The PDK used here is IHP SG13G2 with a modified .lib file: the timing, capacitance and power values were changed, while the .lef, .gds and wire RC files are unchanged. All results below are for the modified .lib, and differ from what the original PDK gives.

==> config.mk <==
export PLATFORM = ihp-sg13g2
export DESIGN_NAME = sprite_boxes_seq
export DESIGN_NICKNAME = d
export VERILOG_FILES = /design/src/rtl/sprite_boxes_seq.sv
export SDC_FILE = /design/constraint.sdc
export NUM_CORES = 1
export LEC_CHECK = 0
export ABC_AREA = 1
export BUFFER_PORTS_ARGS = -buffer_cell sg13g2_buf_2
export CAP_MARGIN = 5
export CORE_MARGIN = 24
export CORE_UTILIZATION = 60
export CTS_BUF_LIST = sg13g2_buf_8
export DETAILED_ROUTE_END_ITERATION = 7
export GPL_TIMING_DRIVEN = 0
export LIB_FILES = /design/modified/sg13g2_stdcell_typ_1p20V_25C.lib
export PLACE_DENSITY = 0.93
export SYNTH_ARGS = -nofsm -noshare
export SYNTH_HDL_FRONTEND = slang
export SYNTH_SLANG_ARGS = --single-unit
==> constraint.sdc <==
create_clock -name i_clk -period 3.85 [get_ports i_clk]
set_input_delay 0.1925 -clock i_clk [delete_from_list [all_inputs] [get_ports i_clk]]
set_output_delay 0.1925 -clock i_clk [all_outputs]
set_load 0.05 [all_outputs]
==> src/rtl/sprite_boxes_seq.sv <==
// Per-fighter collision box generator, registered once per video frame.
// Hurtbox always live; hitbox live only for a short window after entering an
// active attack state, and killed early once the collision checker reports a hit.
module sprite_boxes_seq #(
  parameter int CW         = 10,
  parameter int SPRITE_W   = 64,
  parameter int SPRITE_H   = 128,
  parameter int HURT_M     = 10,
  parameter int REC_M      = 5,
  parameter int HB_W_BASIC = 30,
  parameter int HB_H_BASIC = 60,
  parameter int HB_W_DIR   = 40,
  parameter int HB_H_DIR   = 48,
  parameter int ACT_FRAMES = 3
) (
  input  logic          i_clk,
  input  logic          i_rst,
  input  logic          i_frame_tick,
  input  logic [3:0]    i_state,
  input  logic          i_facing_left,
  input  logic [CW-1:0] i_sprite_x,
  input  logic [CW-1:0] i_sprite_y,
  input  logic          i_hit_ack,
  output logic [CW-1:0] o_hitbox_x1,
  output logic [CW-1:0] o_hitbox_x2,
  output logic [CW-1:0] o_hitbox_y1,
  output logic [CW-1:0] o_hitbox_y2,
  output logic [CW-1:0] o_hurtbox_x1,
  output logic [CW-1:0] o_hurtbox_x2,
  output logic [CW-1:0] o_hurtbox_y1,
  output logic [CW-1:0] o_hurtbox_y2,
  output logic          o_hitbox_active,
  output logic          o_hurtbox_active,
  output logic [7:0]    o_act_cnt
);

  // One spare bit so sums can exceed the screen and be clamped instead of wrapping.
  typedef logic [CW:0]   ext_t;
  typedef logic [CW-1:0] crd_t;

  localparam ext_t       XMAX    = ext_t'((1 << CW) - 1);
  localparam logic [3:0] ST_ATK  = 4'd4;
  localparam logic [3:0] ST_ATKR = 4'd5;
  localparam logic [3:0] ST_DIR  = 4'd7;
  localparam logic [3:0] ST_DIRR = 4'd8;
  localparam logic [7:0] ACT_LIM = 8'(ACT_FRAMES);

  function automatic crd_t sat(input ext_t v);
    return (v > XMAX) ? XMAX[CW-1:0] : v[CW-1:0];
  endfunction

  logic [3:0] r_prev_state;
  logic [7:0] r_act_cnt;
  logic       r_consumed;
  crd_t       r_hit_x1, r_hit_x2, r_hit_y1, r_hit_y2;
  crd_t       r_hurt_x1, r_hurt_x2, r_hurt_y1, r_hurt_y2;
  logic       r_hit_active, r_hurt_active;

  logic       w_is_act, w_same, w_clear, w_set, w_consumed_next, w_hit_active;
  logic [7:0] w_cnt_next;
  ext_t       w_sx, w_sy, w_m, w_hb_w, w_hb_h, w_hb_yoff, w_ldiff;
  crd_t       w_hurt_x1, w_hurt_x2, w_hurt_y2;
  crd_t       w_hit_x1, w_hit_x2, w_hit_y1, w_hit_y2;
  crd_t       w_rx1;

  // Next-frame window counter, consume latch and box geometry.
  always_comb begin
    w_is_act = (i_state == ST_ATK) || (i_state == ST_DIR);
    w_same   = (i_state == r_prev_state);

    w_cnt_next = 8'd0;
    if (w_is_act && w_same)
      w_cnt_next = (r_act_cnt == 8'hFF) ? 8'hFF : r_act_cnt + 8'd1;

    // Clear only happens on a tick and overrides a simultaneous set.
    w_clear         = i_frame_tick && (!w_is_act || !w_same);
    w_set           = i_hit_ack && r_hit_active;
    w_consumed_next = w_clear ? 1'b0 : (r_consumed || w_set);
    w_hit_active    = w_is_act && (w_cnt_next < ACT_LIM) && !w_consumed_next;

    w_sx = ext_t'(i_sprite_x);
    w_sy = ext_t'(i_sprite_y);

    w_m = ((i_state == ST_ATKR) || (i_state == ST_DIRR)) ? ext_t'(REC_M) : ext_t'(HURT_M);
    w_hurt_x1 = sat(w_sx + w_m);
    w_hurt_x2 = sat(w_sx + ext_t'(SPRITE_W) - w_m);
    w_hurt_y2 = sat(w_sy + ext_t'(SPRITE_H));

    if (i_state == ST_DIR) begin
      w_hb_w    = ext_t'(HB_W_DIR);
      w_hb_h    = ext_t'(HB_H_DIR);
      w_hb_yoff = ext_t'((SPRITE_H - HB_H_DIR) / 2);
    end else begin
      w_hb_w    = ext_t'(HB_W_BASIC);
      w_hb_h    = ext_t'(HB_H_BASIC);
      w_hb_yoff = ext_t'((SPRITE_H - HB_H_BASIC) / 2);
    end

    w_rx1   = sat(w_sx + ext_t'(SPRITE_W));
    w_ldiff = w_sx - w_hb_w;

    w_hit_x1 = '0;
    w_hit_x2 = '0;
    w_hit_y1 = '0;
    w_hit_y2 = '0;
    if (w_hit_active) begin
      w_hit_y1 = sat(w_sy + w_hb_yoff);
      w_hit_y2 = sat(ext_t'(w_hit_y1) + w_hb_h);
      if (i_facing_left) begin
        w_hit_x2 = i_sprite_x;
        w_hit_x1 = (w_sx >= w_hb_w) ? w_ldiff[CW-1:0] : '0;
      end else begin
        w_hit_x1 = w_rx1;
        w_hit_x2 = sat(ext_t'(w_rx1) + w_hb_w);
      end
    end
  end

  // Consume latch tracks every cycle; everything else loads only on the frame tick.
  always_ff @(posedge i_clk) begin
    if (i_rst) begin
      r_prev_state  <= '0;
      r_act_cnt     <= '0;
      r_consumed    <= 1'b0;
      r_hit_x1      <= '0;
      r_hit_x2      <= '0;
      r_hit_y1      <= '0;
      r_hit_y2      <= '0;
      r_hurt_x1     <= '0;
      r_hurt_x2     <= '0;
      r_hurt_y1     <= '0;
      r_hurt_y2     <= '0;
      r_hit_active  <= 1'b0;
      r_hurt_active <= 1'b0;
    end else begin
      r_consumed <= w_consumed_next;
      if (i_frame_tick) begin
        r_prev_state  <= i_state;
        r_act_cnt     <= w_cnt_next;
        r_hit_x1      <= w_hit_x1;
        r_hit_x2      <= w_hit_x2;
        r_hit_y1      <= w_hit_y1;
        r_hit_y2      <= w_hit_y2;
        r_hurt_x1     <= w_hurt_x1;
        r_hurt_x2     <= w_hurt_x2;
        r_hurt_y1     <= i_sprite_y;
        r_hurt_y2     <= w_hurt_y2;
        r_hit_active  <= w_hit_active;
        r_hurt_active <= 1'b1;
      end
    end
  end

  assign o_hitbox_x1      = r_hit_x1;
  assign o_hitbox_x2      = r_hit_x2;
  assign o_hitbox_y1      = r_hit_y1;
  assign o_hitbox_y2      = r_hit_y2;
  assign o_hurtbox_x1     = r_hurt_x1;
  assign o_hurtbox_x2     = r_hurt_x2;
  assign o_hurtbox_y1     = r_hurt_y1;
  assign o_hurtbox_y2     = r_hurt_y2;
  assign o_hitbox_active  = r_hit_active;
  assign o_hurtbox_active = r_hurt_active;
  assign o_act_cnt        = r_act_cnt;

endmodule
==> ihp-sg13g2_excerpts/config.mk <==
# Excerpt of ihp-sg13g2/config.mk
# A value set with ?= is a default, which the design's own settings replace.
export DONT_USE_CELLS += \
sg13g2_lgcp_1 \
sg13g2_sighold \
sg13g2_slgcp_1 \
sg13g2_dfrbp_2
export IO_PLACER_V ?= Metal2
export IO_PLACER_H ?= Metal3
export MIN_ROUTING_LAYER    ?= Metal2
export MAX_ROUTING_LAYER    ?= Metal5
==> ihp-sg13g2_excerpts/tech.lef <==
# Excerpt of ihp-sg13g2/lef/sg13g2_tech.lef
LAYER Metal1
  TYPE ROUTING ;
  DIRECTION HORIZONTAL ;
  PITCH 0.42 ;
  WIDTH 0.16 ;
END Metal1
LAYER Metal2
  TYPE ROUTING ;
  DIRECTION VERTICAL ;
  PITCH 0.48 ;
  WIDTH 0.20 ;
END Metal2
LAYER Metal3
  TYPE ROUTING ;
  DIRECTION HORIZONTAL ;
  PITCH 0.42 ;
  WIDTH 0.20 ;
END Metal3
LAYER Metal4
  TYPE ROUTING ;
  DIRECTION VERTICAL ;
  PITCH 0.48 ;
  WIDTH 0.20 ;
END Metal4
LAYER Metal5
  TYPE ROUTING ;
  DIRECTION HORIZONTAL ;
  PITCH 0.42 ;
  WIDTH 0.20 ;
END Metal5
# Excerpt of ihp-sg13g2/lef/sg13g2_stdcell.lef
SITE CoreSite
  CLASS CORE ;
  SIZE 0.48 BY 3.78 ;
END CoreSite
==> ihp-sg13g2_excerpts/setRC.tcl <==
# Excerpt of ihp-sg13g2/setRC.tcl
# Resistance in kohm and capacitance in pF, per um of wire. Final timing uses extracted values instead.
set_layer_rc -layer Metal2 -resistance 2.53519E-03 -capacitance 1.69121E-04
set_layer_rc -layer Metal3 -resistance 1.54329E-03 -capacitance 1.82832E-04
set_layer_rc -layer Metal4 -resistance 6.31424E-04 -capacitance 1.66454E-04
set_layer_rc -layer Metal5 -resistance 6.84051E-04 -capacitance 8.57431E-05
set_wire_rc -signal -resistance 2.07259E-03 -capacitance 1.73072E-04
set_wire_rc -clock -resistance 2.48603E-03 -capacitance 1.44812E-04
==> ihp-sg13g2_excerpts/modified/cells.lib <==
/* Modified .lib (not the original IHP SG13G2 values) */
/* Excerpt of the modified library that the flow read. Cells: for some kinds of gate, the type with
   the most total area after synthesis of run 1. It also covers part of the worst setup path after
   synthesis of run 1. Delay tables are given for some arcs of that path, cut to the rows and
   columns near its slews and loads. Further tables are examples, with their first few index points
   only. Everything else is left out. */
/* /design/modified/sg13g2_stdcell_typ_1p20V_25C.lib (modified) */
library (sg13g2_stdcell_typ_1p20V_25C) {
  delay_model : table_lookup;
  capacitive_load_unit (1,pf);
  leakage_power_unit : "1pW";
  time_unit : "1ns";
  voltage_unit : "1V";
  nom_voltage : 1.2;
  power_lut_template (POWER_7x7ds1) {
    variable_1 : input_transition_time;
    variable_2 : total_output_net_capacitance;
  }
  lu_table_template (TIMING_DELAY_7x7ds1) {
    variable_1 : input_net_transition;
    variable_2 : total_output_net_capacitance;
  }
  power_lut_template (passive_POWER_7x1ds1) {
    variable_1 : input_transition_time;
  }
  cell (sg13g2_a21oi_1) {
    area : 9.072;
    cell_leakage_power : 190.032;
    pin (Y) {
      direction : "output";
      function : "!((A1*A2)+B1)";
      timing () {
        related_pin : "A1";
        timing_sense : negative_unate;
        timing_type : combinational;
        cell_rise (TIMING_DELAY_7x7ds1) {
          index_1 ("0.0186, 0.0966");
          index_2 ("0.001, 0.0234");
          values ( \
            "0.055354, 0.21087", \
            "0.0857244, 0.249171" \
          );
        }
      }
      internal_power () {
        related_pin : "B1";
        rise_power (POWER_7x7ds1) {
          index_1 ("0.0186, 0.0966, 0.174");
          index_2 ("0.001, 0.0234");
          values ( \
            "0.00240321, 0.0028827", \
            "0.00233951, 0.00261601", \
            "0.00250454, 0.00253398" \
          );
        }
      }
    }
    pin (A1) {
      direction : "input";
      capacitance : 0.00373726;
    }
    pin (A2) {
      direction : "input";
      capacitance : 0.00378137;
    }
    pin (B1) {
      direction : "input";
      capacitance : 0.00356908;
    }
  }
  cell (sg13g2_and3_1) {
    area : 12.7008;
    cell_leakage_power : 359.322;
    pin (X) {
      direction : "output";
      function : "(A*B*C)";
      timing () {
        related_pin : "A";
        timing_sense : positive_unate;
        timing_type : combinational;
        cell_rise (TIMING_DELAY_7x7ds1) {
          index_1 ("0.0186, 0.0966");
          index_2 ("0.001, 0.0234");
          values ( \
            "0.111476, 0.20523", \
            "0.150908, 0.245294" \
          );
        }
      }
    }
    pin (A) {
      direction : "input";
      capacitance : 0.00329644;
    }
    pin (B) {
      direction : "input";
      capacitance : 0.00326873;
    }
    pin (C) {
      direction : "input";
      capacitance : 0.00327922;
    }
  }
  cell (sg13g2_buf_1) {
    area : 7.2576;
    cell_leakage_power : 199.674;
    pin (X) {
      direction : "output";
      function : "A";
    }
    pin (A) {
      direction : "input";
      capacitance : 0.0026708;
    }
  }
  cell (sg13g2_buf_8) {
    area : 23.5872;
    pin (X) {
      direction : "output";
      function : "A";
      timing () {
        related_pin : "A";
        timing_sense : positive_unate;
        timing_type : combinational;
        cell_rise (TIMING_DELAY_7x7ds1) {
          index_1 ("0.0186, 0.0966, 0.174, 0.3294");
          index_2 ("0.001, 0.1872");
          values ( \
            "0.084923, 0.195641", \
            "0.142391, 0.254896", \
            "0.17978, 0.295269", \
            "0.233843, 0.356116" \
          );
        }
      }
    }
    pin (A) {
      direction : "input";
      capacitance : 0.0101076;
    }
  }
  cell (sg13g2_dfrbpq_1) {
    area : 48.9888;
    cell_leakage_power : 709.617;
    pin (Q) {
      direction : "output";
      function : "IQ";
      timing () {
        related_pin : "CLK";
        timing_sense : non_unate;
        timing_type : rising_edge;
        cell_rise (TIMING_DELAY_7x7ds1) {
          index_1 ("0.0186, 0.0966, 0.174");
          index_2 ("0.039, 0.0648, 0.108");
          values ( \
            "0.286062, 0.363681, 0.492787", \
            "0.327385, 0.404618, 0.533808", \
            "0.354965, 0.432186, 0.561336" \
          );
        }
      }
    }
    pin (CLK) {
      direction : "input";
      capacitance : 0.0026035;
      internal_power () {
        rise_power (passive_POWER_7x1ds1) {
          index_1 ("0.0186, 0.0966, 0.174");
          values ( \
            "0.00894791, 0.00863501, 0.00865639" \
          );
        }
      }
    }
    pin (D) {
      direction : "input";
      capacitance : 0.00133444;
    }
    pin (RESET_B) {
      direction : "input";
      capacitance : 0.00478146;
    }
    ff (IQ,IQN) {
      clear : "RESET_B'";
      clocked_on : "CLK";
      next_state : "D";
    }
  }
  cell (sg13g2_inv_1) {
    area : 5.4432;
    cell_leakage_power : 147.427;
    pin (Y) {
      direction : "output";
      function : "!(A)";
      timing () {
        related_pin : "A";
        timing_sense : negative_unate;
        timing_type : combinational;
        cell_rise (TIMING_DELAY_7x7ds1) {
          index_1 ("0.0186, 0.0966, 0.174");
          index_2 ("0.001, 0.0234");
          values ( \
            "0.0226212, 0.0933866", \
            "0.0438167, 0.140117", \
            "0.0544052, 0.177133" \
          );
        }
      }
    }
    pin (A) {
      direction : "input";
      capacitance : 0.00263805;
    }
  }
  cell (sg13g2_nand2_1) {
    area : 7.2576;
    cell_leakage_power : 101.557;
    pin (Y) {
      direction : "output";
      function : "!(A*B)";
      internal_power () {
        related_pin : "B";
        rise_power (POWER_7x7ds1) {
          index_1 ("0.0186, 0.0966");
          index_2 ("0.001, 0.0234, 0.039");
          values ( \
            "0.00232096, 0.00249651, 0.00246714", \
            "0.00213945, 0.00233454, 0.00234072" \
          );
        }
      }
    }
    pin (A) {
      direction : "input";
      capacitance : 0.00274163;
    }
    pin (B) {
      direction : "input";
      capacitance : 0.00282921;
    }
  }
  cell (sg13g2_nand2_2) {
    area : 10.8864;
    pin (Y) {
      direction : "output";
      function : "!(A*B)";
      timing () {
        related_pin : "B";
        timing_sense : negative_unate;
        timing_type : combinational;
        cell_fall (TIMING_DELAY_7x7ds1) {
          index_1 ("0.0966, 0.174");
          index_2 ("0.001, 0.0468");
          values ( \
            "0.0774299, 0.229707", \
            "0.0954805, 0.272299" \
          );
        }
      }
    }
    pin (A) {
      direction : "input";
      capacitance : 0.00531204;
    }
    pin (B) {
      direction : "input";
      capacitance : 0.00542747;
    }
  }
  cell (sg13g2_nor2_1) {
    area : 7.2576;
    cell_leakage_power : 227.21;
    pin (Y) {
      direction : "output";
      function : "!(A+B)";
    }
    pin (A) {
      direction : "input";
      capacitance : 0.00261498;
    }
    pin (B) {
      direction : "input";
      capacitance : 0.00251039;
    }
  }
  cell (sg13g2_nor2b_2) {
    area : 12.7008;
    pin (Y) {
      direction : "output";
      function : "!(A+!B_N)";
      timing () {
        related_pin : "A";
        timing_sense : negative_unate;
        timing_type : combinational;
        cell_rise (TIMING_DELAY_7x7ds1) {
          index_1 ("0.174, 0.3294");
          index_2 ("0.001, 0.0468");
          values ( \
            "0.0863845, 0.330151", \
            "0.106612, 0.41113" \
          );
        }
      }
    }
    pin (A) {
      direction : "input";
      capacitance : 0.00487762;
    }
    pin (B_N) {
      direction : "input";
      capacitance : 0.0023052;
    }
  }
  cell (sg13g2_o21ai_1) {
    area : 9.072;
    cell_leakage_power : 239.35;
    pin (Y) {
      direction : "output";
      function : "!((A1+A2)*B1)";
      timing () {
        related_pin : "A1";
        timing_sense : negative_unate;
        timing_type : combinational;
        cell_rise (TIMING_DELAY_7x7ds1) {
          index_1 ("0.0186, 0.0966");
          index_2 ("0.001, 0.0234, 0.039");
          values ( \
            "0.0835519, 0.279534, 0.41373", \
            "0.119185, 0.32004, 0.45459" \
          );
        }
      }
    }
    pin (A1) {
      direction : "input";
      capacitance : 0.00397843;
    }
    pin (A2) {
      direction : "input";
      capacitance : 0.00394191;
    }
    pin (B1) {
      direction : "input";
      capacitance : 0.00378736;
    }
  }
  cell (sg13g2_tiehi) {
    area : 7.2576;
    cell_leakage_power : 126.584;
    pin (L_HI) {
      direction : "output";
      function : "1";
    }
  }
  cell (sg13g2_xnor2_1) {
    area : 14.5152;
    cell_leakage_power : 319.418;
    pin (Y) {
      direction : "output";
      function : "!(A^B)";
      timing () {
        related_pin : "A";
        timing_sense : non_unate;
        timing_type : combinational;
        cell_rise (TIMING_DELAY_7x7ds1) {
          index_1 ("0.0186, 0.0966");
          index_2 ("0.001, 0.0234, 0.039");
          values ( \
            "0.0641874, 0.21997, 0.326089", \
            "0.0966866, 0.257928, 0.364477" \
          );
        }
      }
    }
    pin (A) {
      direction : "input";
      capacitance : 0.00545314;
    }
    pin (B) {
      direction : "input";
      capacitance : 0.00493566;
    }
  }
}
(results with the modified .lib)
Word-level counts from Yosys, hierarchy flattened. Index checks and enable logic that the tools add are counted. Widths: inputs -> output; s select.

Output and inout bits: 90. Register bits: 95. Logic and storage cells: 70.

Add/subtract/negate cells: 9. Equal/unequal tests: 6. Magnitude comparators: 9. Mux-type cells: 21. Reduce and logical (&&, ||, !) cells: 12.

Operator list (count): $mux 10 (14); $gt 11x10->1 const B (7); $add 10x11->11 (3); $mux 8 (2); $eq 4x3->1 const B (3); $mux 4 (3); $add 10x4->11 (1); $add 10x7->11 const B (1); $add 10x8->11 const B (1); $ge 10x11->1 (1); $sub 11x4->11 (1); $sub 10x10->10 (1); $add 8x1->8 const B (1); $eq 8x8->1 const B (1); $lt 8x2->1 const B (1); $mux 6 (1); $logic_and 1x1->1 (5); $eq 4x4->1 (1); $eq 4x4->1 const B (1); $logic_or 1x1->1 (4); $logic_not 1->1 (3); $mux 1 (1).

Logic depth before layout (Yosys ltp). Gate-level depths: netlist of run 1.

Word-level depth: 9. Depth in mapped cells: 18.

Least setup slack after synthesis of run 1. Ideal clock, no wire load.

Path kind: reg2reg. Start: register r_act_cnt[0], in the netlist o_act_cnt[0]. End: register r_hit_y1[9], in the netlist o_hitbox_y1[9]. Setup time: 0.145 ns. Cell stages (with the launch flop): 15. Path buffers: 2. Arrival: 2.223 ns. Path slack: 1.482 ns. Clock period less this slack: 2.368 ns. Cell sequence: dfrbpq_1 > nand3_1 > nor2b_2 > nand3_1 > nor2_2 > nand2_1 > nand2_1 > nand3_1 > nor2_1 > nand2_2 > nor2_2 > buf_8 > buf_8 > nand2_1 > a21oi_1.

Cells in the longest elaborated chain, start to end: 7. Elaborated cells on any way between the ends: 8. Those cells by class: 1 x add/sub; 1 x order compare; 1 x eq/ne; 3 x mux; 2 x reduce/logical.

RTL lines: start: declaration (RTL line 53) `logic [7:0] r_act_cnt;`; start signal: assignment (RTL line 139) `r_act_cnt <= w_cnt_next;`; $add 8x1->8 or $eq 8x8->1 (tied branches) (RTL line 73) `w_cnt_next = (r_act_cnt == 8'hFF) ? 8'hFF : r_act_cnt + 8'd1;`; $mux 8 (*) (RTL line 73); $mux 8 (*) (RTL line 72) `if (w_is_act && w_same)`; $lt 8x2->1 (*) (RTL line 79) `w_hit_active = w_is_act && (w_cnt_next < ACT_LIM) && !w_consumed_next;`; $logic_and 1x1->1 (*) (2 in series) (RTL line 79); $mux 10 (*) (RTL line 106) `if (w_hit_active) begin`; end signal: assignment (RTL line 142) `r_hit_y1 <= w_hit_y1;`; end: declaration (RTL line 55) `crd_t r_hit_x1, r_hit_x2, r_hit_y1, r_hit_y2;`.

Every way passes the cells marked *; elsewhere a longest branch is shown, timed or not. A chain may end at the register's enable or synchronous reset.

Worst setup path in the final report of run 1.
Start: register r_act_cnt[0], in the netlist o_act_cnt[0]. End: register r_hit_y1[5], in the netlist o_hitbox_y1[5].

The elaborated chain is that of the path after synthesis.

Cells and area after synthesis of run 1, for the excerpt's cell types.
Instances and area: dfrbpq_1 (count 95, total area 4653.9 µm²); a21oi_1 (count 109, total area 988.8 µm²); nand2_1 (count 112, total area 812.9 µm²); o21ai_1 (count 81, total area 734.8 µm²); nor2_1 (count 66, total area 479.0 µm²); xnor2_1 (count 26, total area 377.4 µm²); inv_1 (count 52, total area 283.0 µm²); buf_1 (count 25, total area 181.4 µm²); buf_8 (count 6, total area 141.5 µm²); nand2_2 (count 11, total area 119.8 µm²); and3_1 (count 2, total area 25.4 µm²); nor2b_2 (count 2, total area 25.4 µm²); tiehi (count 1, total area 7.3 µm²); types not in the excerpt (17) (count 103, total area 1090.1 µm²); total (count 691, total area 9920.8 µm²).

Slew, load and delay along the worst setup path after synthesis of run 1. Ideal clock, no wire load.

Path kind: reg2reg. Launch clock arrival: 0.0000 ns.

Arcs: dfrbpq_1 (pins CLK->Q, edges rise->rise, input transition 0.0000 ns, load capacitance 0.0680 pF, cell delay 0.3634 ns); nand3_1 (pins A->Y, edges rise->fall, input transition 0.3044 ns, load capacitance 0.0116 pF, cell delay 0.2669 ns); nor2b_2 (pins A->Y, edges fall->rise, input transition 0.2187 ns, load capacitance 0.0143 pF, cell delay 0.1680 ns); nand3_1 (pins A->Y, edges rise->fall, input transition 0.1479 ns, load capacitance 0.0104 pF, cell delay 0.1989 ns); nor2_2 (pins B->Y, edges fall->rise, input transition 0.1937 ns, load capacitance 0.0069 pF, cell delay 0.1279 ns); nand2_1 (pins A->Y, edges rise->fall, input transition 0.1058 ns, load capacitance 0.0027 pF, cell delay 0.0855 ns); nand2_1 (pins B->Y, edges fall->rise, input transition 0.0600 ns, load capacitance 0.0066 pF, cell delay 0.0791 ns); nand3_1 (pins C->Y, edges rise->fall, input transition 0.0646 ns, load capacitance 0.0024 pF, cell delay 0.1097 ns); nor2_1 (pins B->Y, edges fall->rise, input transition 0.0744 ns, load capacitance 0.0056 pF, cell delay 0.1136 ns); nand2_2 (pins B->Y, edges rise->fall, input transition 0.1043 ns, load capacitance 0.0123 pF, cell delay 0.1173 ns); nor2_2 (pins B->Y, edges fall->rise, input transition 0.0829 ns, load capacitance 0.0130 pF, cell delay 0.1264 ns); buf_8 (pins A->X, edges rise->rise, input transition 0.1121 ns, load capacitance 0.0443 pF, cell delay 0.1762 ns); buf_8 (pins A->X, edges rise->rise, input transition 0.0595 ns, load capacitance 0.0376 pF, cell delay 0.1370 ns); nand2_1 (pins A->Y, edges rise->fall, input transition 0.0513 ns, load capacitance 0.0038 pF, cell delay 0.0706 ns); a21oi_1 (pins A1->Y, edges fall->rise, input transition 0.0814 ns, load capacitance 0.0013 pF, cell delay 0.0822 ns).

Arrival: 2.2228 ns. Data required time: 3.7049 ns. Path slack: 1.4821 ns.

(results with the modified .lib)
==> flow_summary.toml, run 1 <==
[outcome]
outcome = "complete, but fails checks"
violations = "max-fanout violations"

[die]
start_util_pct = 62.1
design.core.area_sq_mm = 0.0160
die-area_sq_mm = 0.0312
rows = 33
io_pins = 119
die_x_um = 177
die_h_um = 177
tap_cells = 0

[pwr]
finalPower_mw = 2.19
powerDensity_mw_per_mm2 = 179
ir_drop_uv = 4890
p_leak_nw = 601

[global_route]
grt_max_degree = 17
first_global_vias = 5578
grt_util_all_layers_pct = 10.8
grt.overflow.total = 0
antenna_found_initial = 0
grt_pass1_wl_um = 38000

[synth]
synthXorXnorAreaFrac_pct = 4.83
synth_compound_area_share_pct = 19.2
synth.distinct_cells = 30
synth_comb_area_leader = "simple AND/OR/NAND/NOR gates"
synth_cells = 691
syn_area_per_cell_sq_um = 14.4
ys.warnings.count = 1
ys_ff_latch = 95
synth-simple-area-share_pct = 21.2
ys_seq_area_share_pct = 46.9
synthMuxAreaShare_pct = 0
netlist_area_sq_mm = 0.00992

[sta]
finClkSkew_ns = 0.00959
fmax_mhz = 289
setup_tns_ns = 0
rsz0062_at_grt = "no"
hold_viol = 0
layout_setup_ws_ns = 0.388
drv_fanout = 1
max_slew_margin_pct = 85.3
min_period_ns = 3.46
report.final.setup_viol = 0
drv_slew = 0
finalCritPeriodShare_pct = 89.9
worst_pin_slew_ns = 0.369

[critical_path]
cp-end-kind = "register"
r2r_setup_slack_ns = 0.39
crit_type = "register to register"
worstPathRequired_ns = 4.10
rr_startpoint = "o_act_cnt[0]$_SDFFE_PP0P_"
crit_start = "o_act_cnt[0]$_SDFFE_PP0P_"
r2r-end = "o_hitbox_y1[5]$_SDFFE_PP0P_"
critPathArrivalTime_ns = 3.71
crit_fanout = 8
crit_end = "o_hitbox_y1[5]$_SDFFE_PP0P_"
start_kind = "register"
worstRegToRegCells = 16

[clocking]
post-cts-setup-buffers = 0
cts_buffer_depth = 2
path_clk_slew_ns = 0.05
cts-resized-gates = 0
clk_latency_ns = 0.40
numCtsBuffers = 17
clock_sinks = 95
cts_tree = "done"
hold_buffers = 0
cts-htree-levels = 4
cts_root_buf = "buf_8"

[cells_and_area]
fin_nets = 978
seq_area_sq_mm = 0.00465
multi_input_area_sq_mm = 0.00448
layout-drive-gt1-share_pct = 18.6
fillCellCount = 691
postLayoutCoreUtil_pct = 76.7
areaGrowthSynthToFinish_pct = 23.6
diodes = 0

[route]
wire_per_inst_um = 26.4
route.metal3.wl_um = 11000
viasPerCell = 5.95
via_count = 5639
first_pass_iters = 5
wl_um = 25000
wl_metal4_um = 1940
ant_nets = 0
dr.first_iter.drc_count = 510
metal2_length_um = 12000
route.detailed.drc = 0

[place]
place_hpwl_um = 20400
port-buffer-count = 112
place_ws_ns = 0.491
gp_congestion = 0.539

[hold_path]
hold_path_class = "primary input to register"

[run]
maxCapViolCount = 0
==> area by class of cell <==
| cell class | instances | share of cell area [%] |
|---|---|---|
| Clock inverter | 1 | 0.0444 |
| Timing Repair Buffer | 145 | 10.2 |
| Tie cell | 95 | 5.62 |
| Clock buffer | 17 | 3.27 |
| Sequential cell | 95 | 37.9 |
| Multi-Input combinational cell | 498 | 36.6 |
| Buffer | 38 | 3.58 |
| Inverter | 59 | 2.75 |
==> power by group <==
| part | total, mW | internal [mW] | switching [mW] |
|---|---|---|---|
| clock | 0.702 | 0.453 | 0.249 |
| sequential | 1.14 | 1.12 | 0.0188 |
| combinational | 0.356 | 0.120 | 0.236 |
==> how the worst min path moves through the flow <==
| stage | from | to | slack [ns] | depth (start not counted) |
|---|---|---|---|---|
| finish | i_state[2] | r_prev_state[2]$_SDFFE_PP0P_ | 0.07 | 3 |
| global route | i_state[2] | r_prev_state[2]$_SDFFE_PP0P_ | 0.05 | 3 |
| CTS | i_state[2] | r_prev_state[2]$_SDFFE_PP0P_ | 0.05 | 3 |
| detailed placement | o_hurtbox_active$_SDFFE_PP0P_ | o_hurtbox_active$_SDFFE_PP0P_ | 0.33 | 2 |
| global placement | o_hurtbox_active$_SDFFE_PP0P_ | o_hurtbox_active$_SDFFE_PP0P_ | 0.32 | 2 |
| floorplan | i_state[2] | r_prev_state[2]$_SDFFE_PP0P_ | 0.31 | 2 |
==> flip-flops by register name, summed over array words and instances, names as in the netlist <==
register          flops
o_hitbox_y1          10
o_hurtbox_y2         10
o_hurtbox_x1         10
o_hitbox_active       1
o_hurtbox_x2         10
o_hurtbox_active      1
o_hitbox_x2          10
o_act_cnt             8
r_consumed            1
o_hurtbox_y1         10
o_hitbox_x1          10
r_prev_state          4
o_hitbox_y2          10
==> logic make-up after synthesis <==
family                 count (synthesis)
XOR/XNOR                              33
buffers and inverters                 97
AO/OA/AOI/OAI                        205
flip-flops                            95
AND/OR/NAND/NOR                      260
other                                  1
==> through the flow <==
stage	cells	hold slack [ns]	instance area [sq um]
2_1_floorplan	785	0.312	10600
3_3_place_gp	897	0.322	11600
3_5_place_dp	930	0.329	11900
4_1_cts	948	0.0516	12300
5_1_grt	948	0.0498	12300
6_report	948	0.0733	12300
==> cells in the final DEF (no fill, tap or decap) <==
master / instances
a21o_1: 3
a21oi_1: 109
a21oi_2: 3
a22oi_1: 9
and3_1: 2
buf_1: 58
buf_16: 1
buf_2: 115
buf_4: 2
buf_8: 23
dfrbpq_1: 95
dlygate4sd2_1: 1
inv_1: 53
inv_2: 6
inv_4: 1
nand2_1: 112
nand2_2: 11
nand2b_1: 3
nand2b_2: 1
nand3_1: 33
nand4_1: 3
nor2_1: 66
nor2_2: 11
nor2b_1: 3
nor2b_2: 2
nor3_1: 13
o21ai_1: 81
tiehi: 95
xnor2_1: 26
xor2_1: 7
==> per-layer routing <==
layer | vias up | GRT usage (%) | part of all wire (%)
Metal1 | 2789 | - | -
Metal2 | 2525 | 27.3 | 48
Metal3 | 316 | 16.6 | 44
Metal4 | 9 | 0.624 | 7.8
Metal5 | - | 0 | 0.23
==> critical path, stage by stage, from the launching register on <==
cell,delay [ns]
dfrbpq_1,0.28
nand3_1,0.25
nor2b_2,0.22
nand3_1,0.24
nor2_2,0.16
nand2_1,0.10
nand2_1,0.10
nand3_1,0.12
nor2_1,0.13
nand2_2,0.18
nor2_2,0.17
buf_8,0.18
buf_1,0.34
buf_8,0.26
buf_1,0.33
a22oi_1,0.14
nor2_1,0.13
==> synth_stat cells, drive strengths merged <==
| cell | n | area, sq um |
|---|---|---|
| nand4 | 3 | 32.7 |
| xnor2 | 26 | 377 |
| and3 | 2 | 25.4 |
| nand2b | 4 | 41.7 |
| tiehi | 1 | 7.26 |
| o21ai | 81 | 735 |
| a21o | 3 | 38.1 |
| nand3 | 33 | 299 |
| nor2 | 77 | 599 |
| buf | 37 | 425 |
| inv | 59 | 337 |
| xor2 | 7 | 102 |
| a22oi | 9 | 97.6 |
| dlygate4sd2 | 1 | 14.5 |
| dfrbpq | 95 | 4650 |
| nand2 | 123 | 933 |
| a21oi | 112 | 1030 |
| nor3 | 13 | 118 |
| nor2b | 5 | 52.6 |
(Power assumes the default switching activity.)
==> run 2, diff against run 1 <==
--- a/config.mk
+++ b/config.mk
@@ -13,6 +13,7 @@
 export CTS_BUF_LIST = sg13g2_buf_8
 export DETAILED_ROUTE_END_ITERATION = 7
 export GPL_TIMING_DRIVEN = 0
+export HOLD_SLACK_MARGIN = 0.08
 export LIB_FILES = /design/modified/sg13g2_stdcell_typ_1p20V_25C.lib
 export PLACE_DENSITY = 0.93
 export SYNTH_ARGS = -nofsm -noshare
(results with the modified .lib)
==> run 2 against run 1 <==
Against the previous run:
- the run still ends with max-fanout violations unresolved
- critical endpoint unchanged
- highest routed layer unchanged
- total power about the same
- sequential share of layout area down 0.10 points
- worst hold slack better by 0.026 ns
- count of clock-buffer cells in the layout unchanged
- non-clock buffer count up 2
- clock skew down 0.0037 ns
- critical path depth up 4
==> flow_summary.toml, run 2 (synthesis gave the netlist of run 1 again) <==
[clocking]
cts_root_buf = "buf_8"
cts-htree-levels = 4
numCtsBuffers = 17
clock_sinks = 95
cts-resized-gates = 0
clk_latency_ns = 0.40
cts_buffer_depth = 2
cts_tree = "done"
path_clk_slew_ns = 0.05

[cells_and_area]
diodes = 0
areaGrowthSynthToFinish_pct = 24.0
fin_nets = 980
layout-drive-gt1-share_pct = 18.5
layout_common_cells = "115 x buf_2, 112 x nand2_1, 109 x a21oi_1, 95 x dfrbpq_1, 95 x tiehi"
layout_commonest_cell = "buf_2"
fillCellCount = 687

[critical_path]
r2r_setup_slack_ns = 0.38
worstPathRequired_ns = 4.10
worstRegToRegCells = 16
crit_type = "primary input to register"
cp-end-kind = "register"
crit_fanout = 8
crit_buf_inv = 9
cp_cell_sequence = "dlygate4sd3_1, buf_2, inv_4, nor2_2, nand3_1, buf_4, nand2_1, nand2_1, inv_1, o21ai_1, nor2_1, nor2_1, nand2_2, nor2_2, buf_8, buf_1, buf_8, buf_1, a22oi_1, nor2_1"
rr_startpoint = "o_act_cnt[0]$_SDFFE_PP0P_"
crit_family = "buffers and inverters"
r2r-end = "o_hitbox_y1[5]$_SDFFE_PP0P_"
critical-path-slowest-cell = "dlygate4sd3_1"
worst-path-stages = 20
cpMostUsedCell = "nor2_1"
critPathMaxStageDelay_ns = 0.54
start_kind = "primary input"
critPathArrivalTime_ns = 3.84

[route]
wl_metal4_um = 2060
wl_um = 25000
first_pass_iters = 5
viasPerCell = 5.99
metal2_length_um = 11900
wire_per_inst_um = 26.4
route.metal3.wl_um = 11000
route.detailed.drc = 0
via_count = 5686
ant_nets = 0
dr.first_iter.drc_count = 554

[sta]
layout_setup_ws_ns = 0.261
fmax_mhz = 279
drv_slew = 0
hold_ws_ns = 0.0995
report.final.setup_viol = 0
hold_viol = 0
finClkSkew_ns = 0.00588
rsz0062_at_grt = "no"
drv_fanout = 1
finalCritPeriodShare_pct = 93.2
max_slew_margin_pct = 84.7
min_period_ns = 3.59
setup_tns_ns = 0
worst_pin_slew_ns = 0.385

[pwr]
clkPwrFrac_pct = 31.9
ir_drop_uv = 4820
p_int_mw = 1.69
seq_power_share_pct = 51.8
p_sw_share_pct = 22.9
p_leak_nw = 599
combPwrFrac_pct = 16.3
power.switching_mw = 0.502
finalPower_mw = 2.19
powerDensity_mw_per_mm2 = 178

[global_route]
grt_util_all_layers_pct = 10.8
antenna_found_initial = 0
grt.overflow.total = 0
grt_max_degree = 17
grt_pass1_wl_um = 38000
first_global_vias = 5585

[place]
gp_congestion = 0.539
port-buffer-count = 112
place_ws_ns = 0.491
place_hpwl_um = 20400

[hold_path]
worst_hold_path.endpoint = "o_hurtbox_y1[7]$_SDFFE_PP0P_"
hold_path_class = "primary input to register"
min_from = "i_sprite_y[7]"
holdPathStages = 3

[die]
design.core.area_sq_mm = 0.0160
tap_cells = 0
start_util_pct = 62.1
die_h_um = 177
io_pins = 119
rows = 33
die_x_um = 177
die-area_sq_mm = 0.0312

[outcome]
outcome = "complete, but fails checks"
violations = "max-fanout violations"

[run]
maxCapViolCount = 0
==> run 2: cell type report <==
class                           count  area, sq um  area share [%]
Buffer                             38          439            3.57
Clock buffer                       17          401            3.26
Clock inverter                      1         5.44          0.0443
Inverter                           59          337            2.74
Multi-Input combinational cell    498         4480            36.5
Sequential cell                    95         4650            37.8
Tie cell                           95          689            5.61
Timing Repair Buffer              147         1290            10.5
==> run 2: how the worst max path moves through the flow <==
stage	startpoint	to
after floorplan	o_act_cnt[0]$_SDFFE_PP0P_	o_hitbox_y1[9]$_SDFFE_PP0P_
after global placement	i_state[2]	o_hitbox_x1[6]$_SDFFE_PP0P_
after detailed placement	o_act_cnt[0]$_SDFFE_PP0P_	o_hitbox_y1[7]$_SDFFE_PP0P_
after CTS	i_state[2]	o_hitbox_x1[3]$_SDFFE_PP0P_
after global routing	i_state[2]	o_hitbox_x1[3]$_SDFFE_PP0P_
final	i_state[2]	o_hitbox_y1[5]$_SDFFE_PP0P_
==> run 2: worst reg2reg max path, stage delays in order (launching register included) <==
cell,delay [ns]
dfrbpq_1,0.28
nand3_1,0.25
nor2b_2,0.22
nand3_1,0.24
nor2_2,0.15
nand2_1,0.10
nand2_1,0.10
nand3_1,0.12
nor2_1,0.13
nand2_2,0.18
nor2_2,0.17
buf_8,0.18
buf_1,0.35
buf_8,0.26
buf_1,0.33
a22oi_1,0.14
nor2_1,0.13
==> run 2: timing repair <==
item / 4_1_cts / 5_1_grt
setup buffers: 0 / 0
hold buffers: 2 / 0
hold endpoints to repair: 2 / 0
==> run 2: per-layer routing <==
layer   global-route usage [%]  part of all wire (%)  up-vias
Metal3                    16.7                    44      336
Metal2                    27.4                    48     2549
Metal4                   0.624                   8.2       10
Metal5                       0                  0.41        -
Metal1                       -                     -     2791
==> run 2: metrics by stage <==
step	cells	util, %	instance area (sq um)
floorplan	785	-	10600
global placement	897	72.7	11600
detailed placement	930	74.2	11900
CTS	950	76.9	12300
global route	950	76.9	12300
finish	950	76.9	12300
==> run 2: power groups by stage <==
stage	Sequential (mW)	Combinational (mW)	Clock [mW]
2_1_floorplan	1.22	0.162	0
6_report	1.14	0.357	0.701
4_1_cts	1.14	0.352	0.708
3_3_place_gp	1.15	0.331	0
5_1_grt	1.14	0.384	0.744
3_5_place_dp	1.15	0.348	0
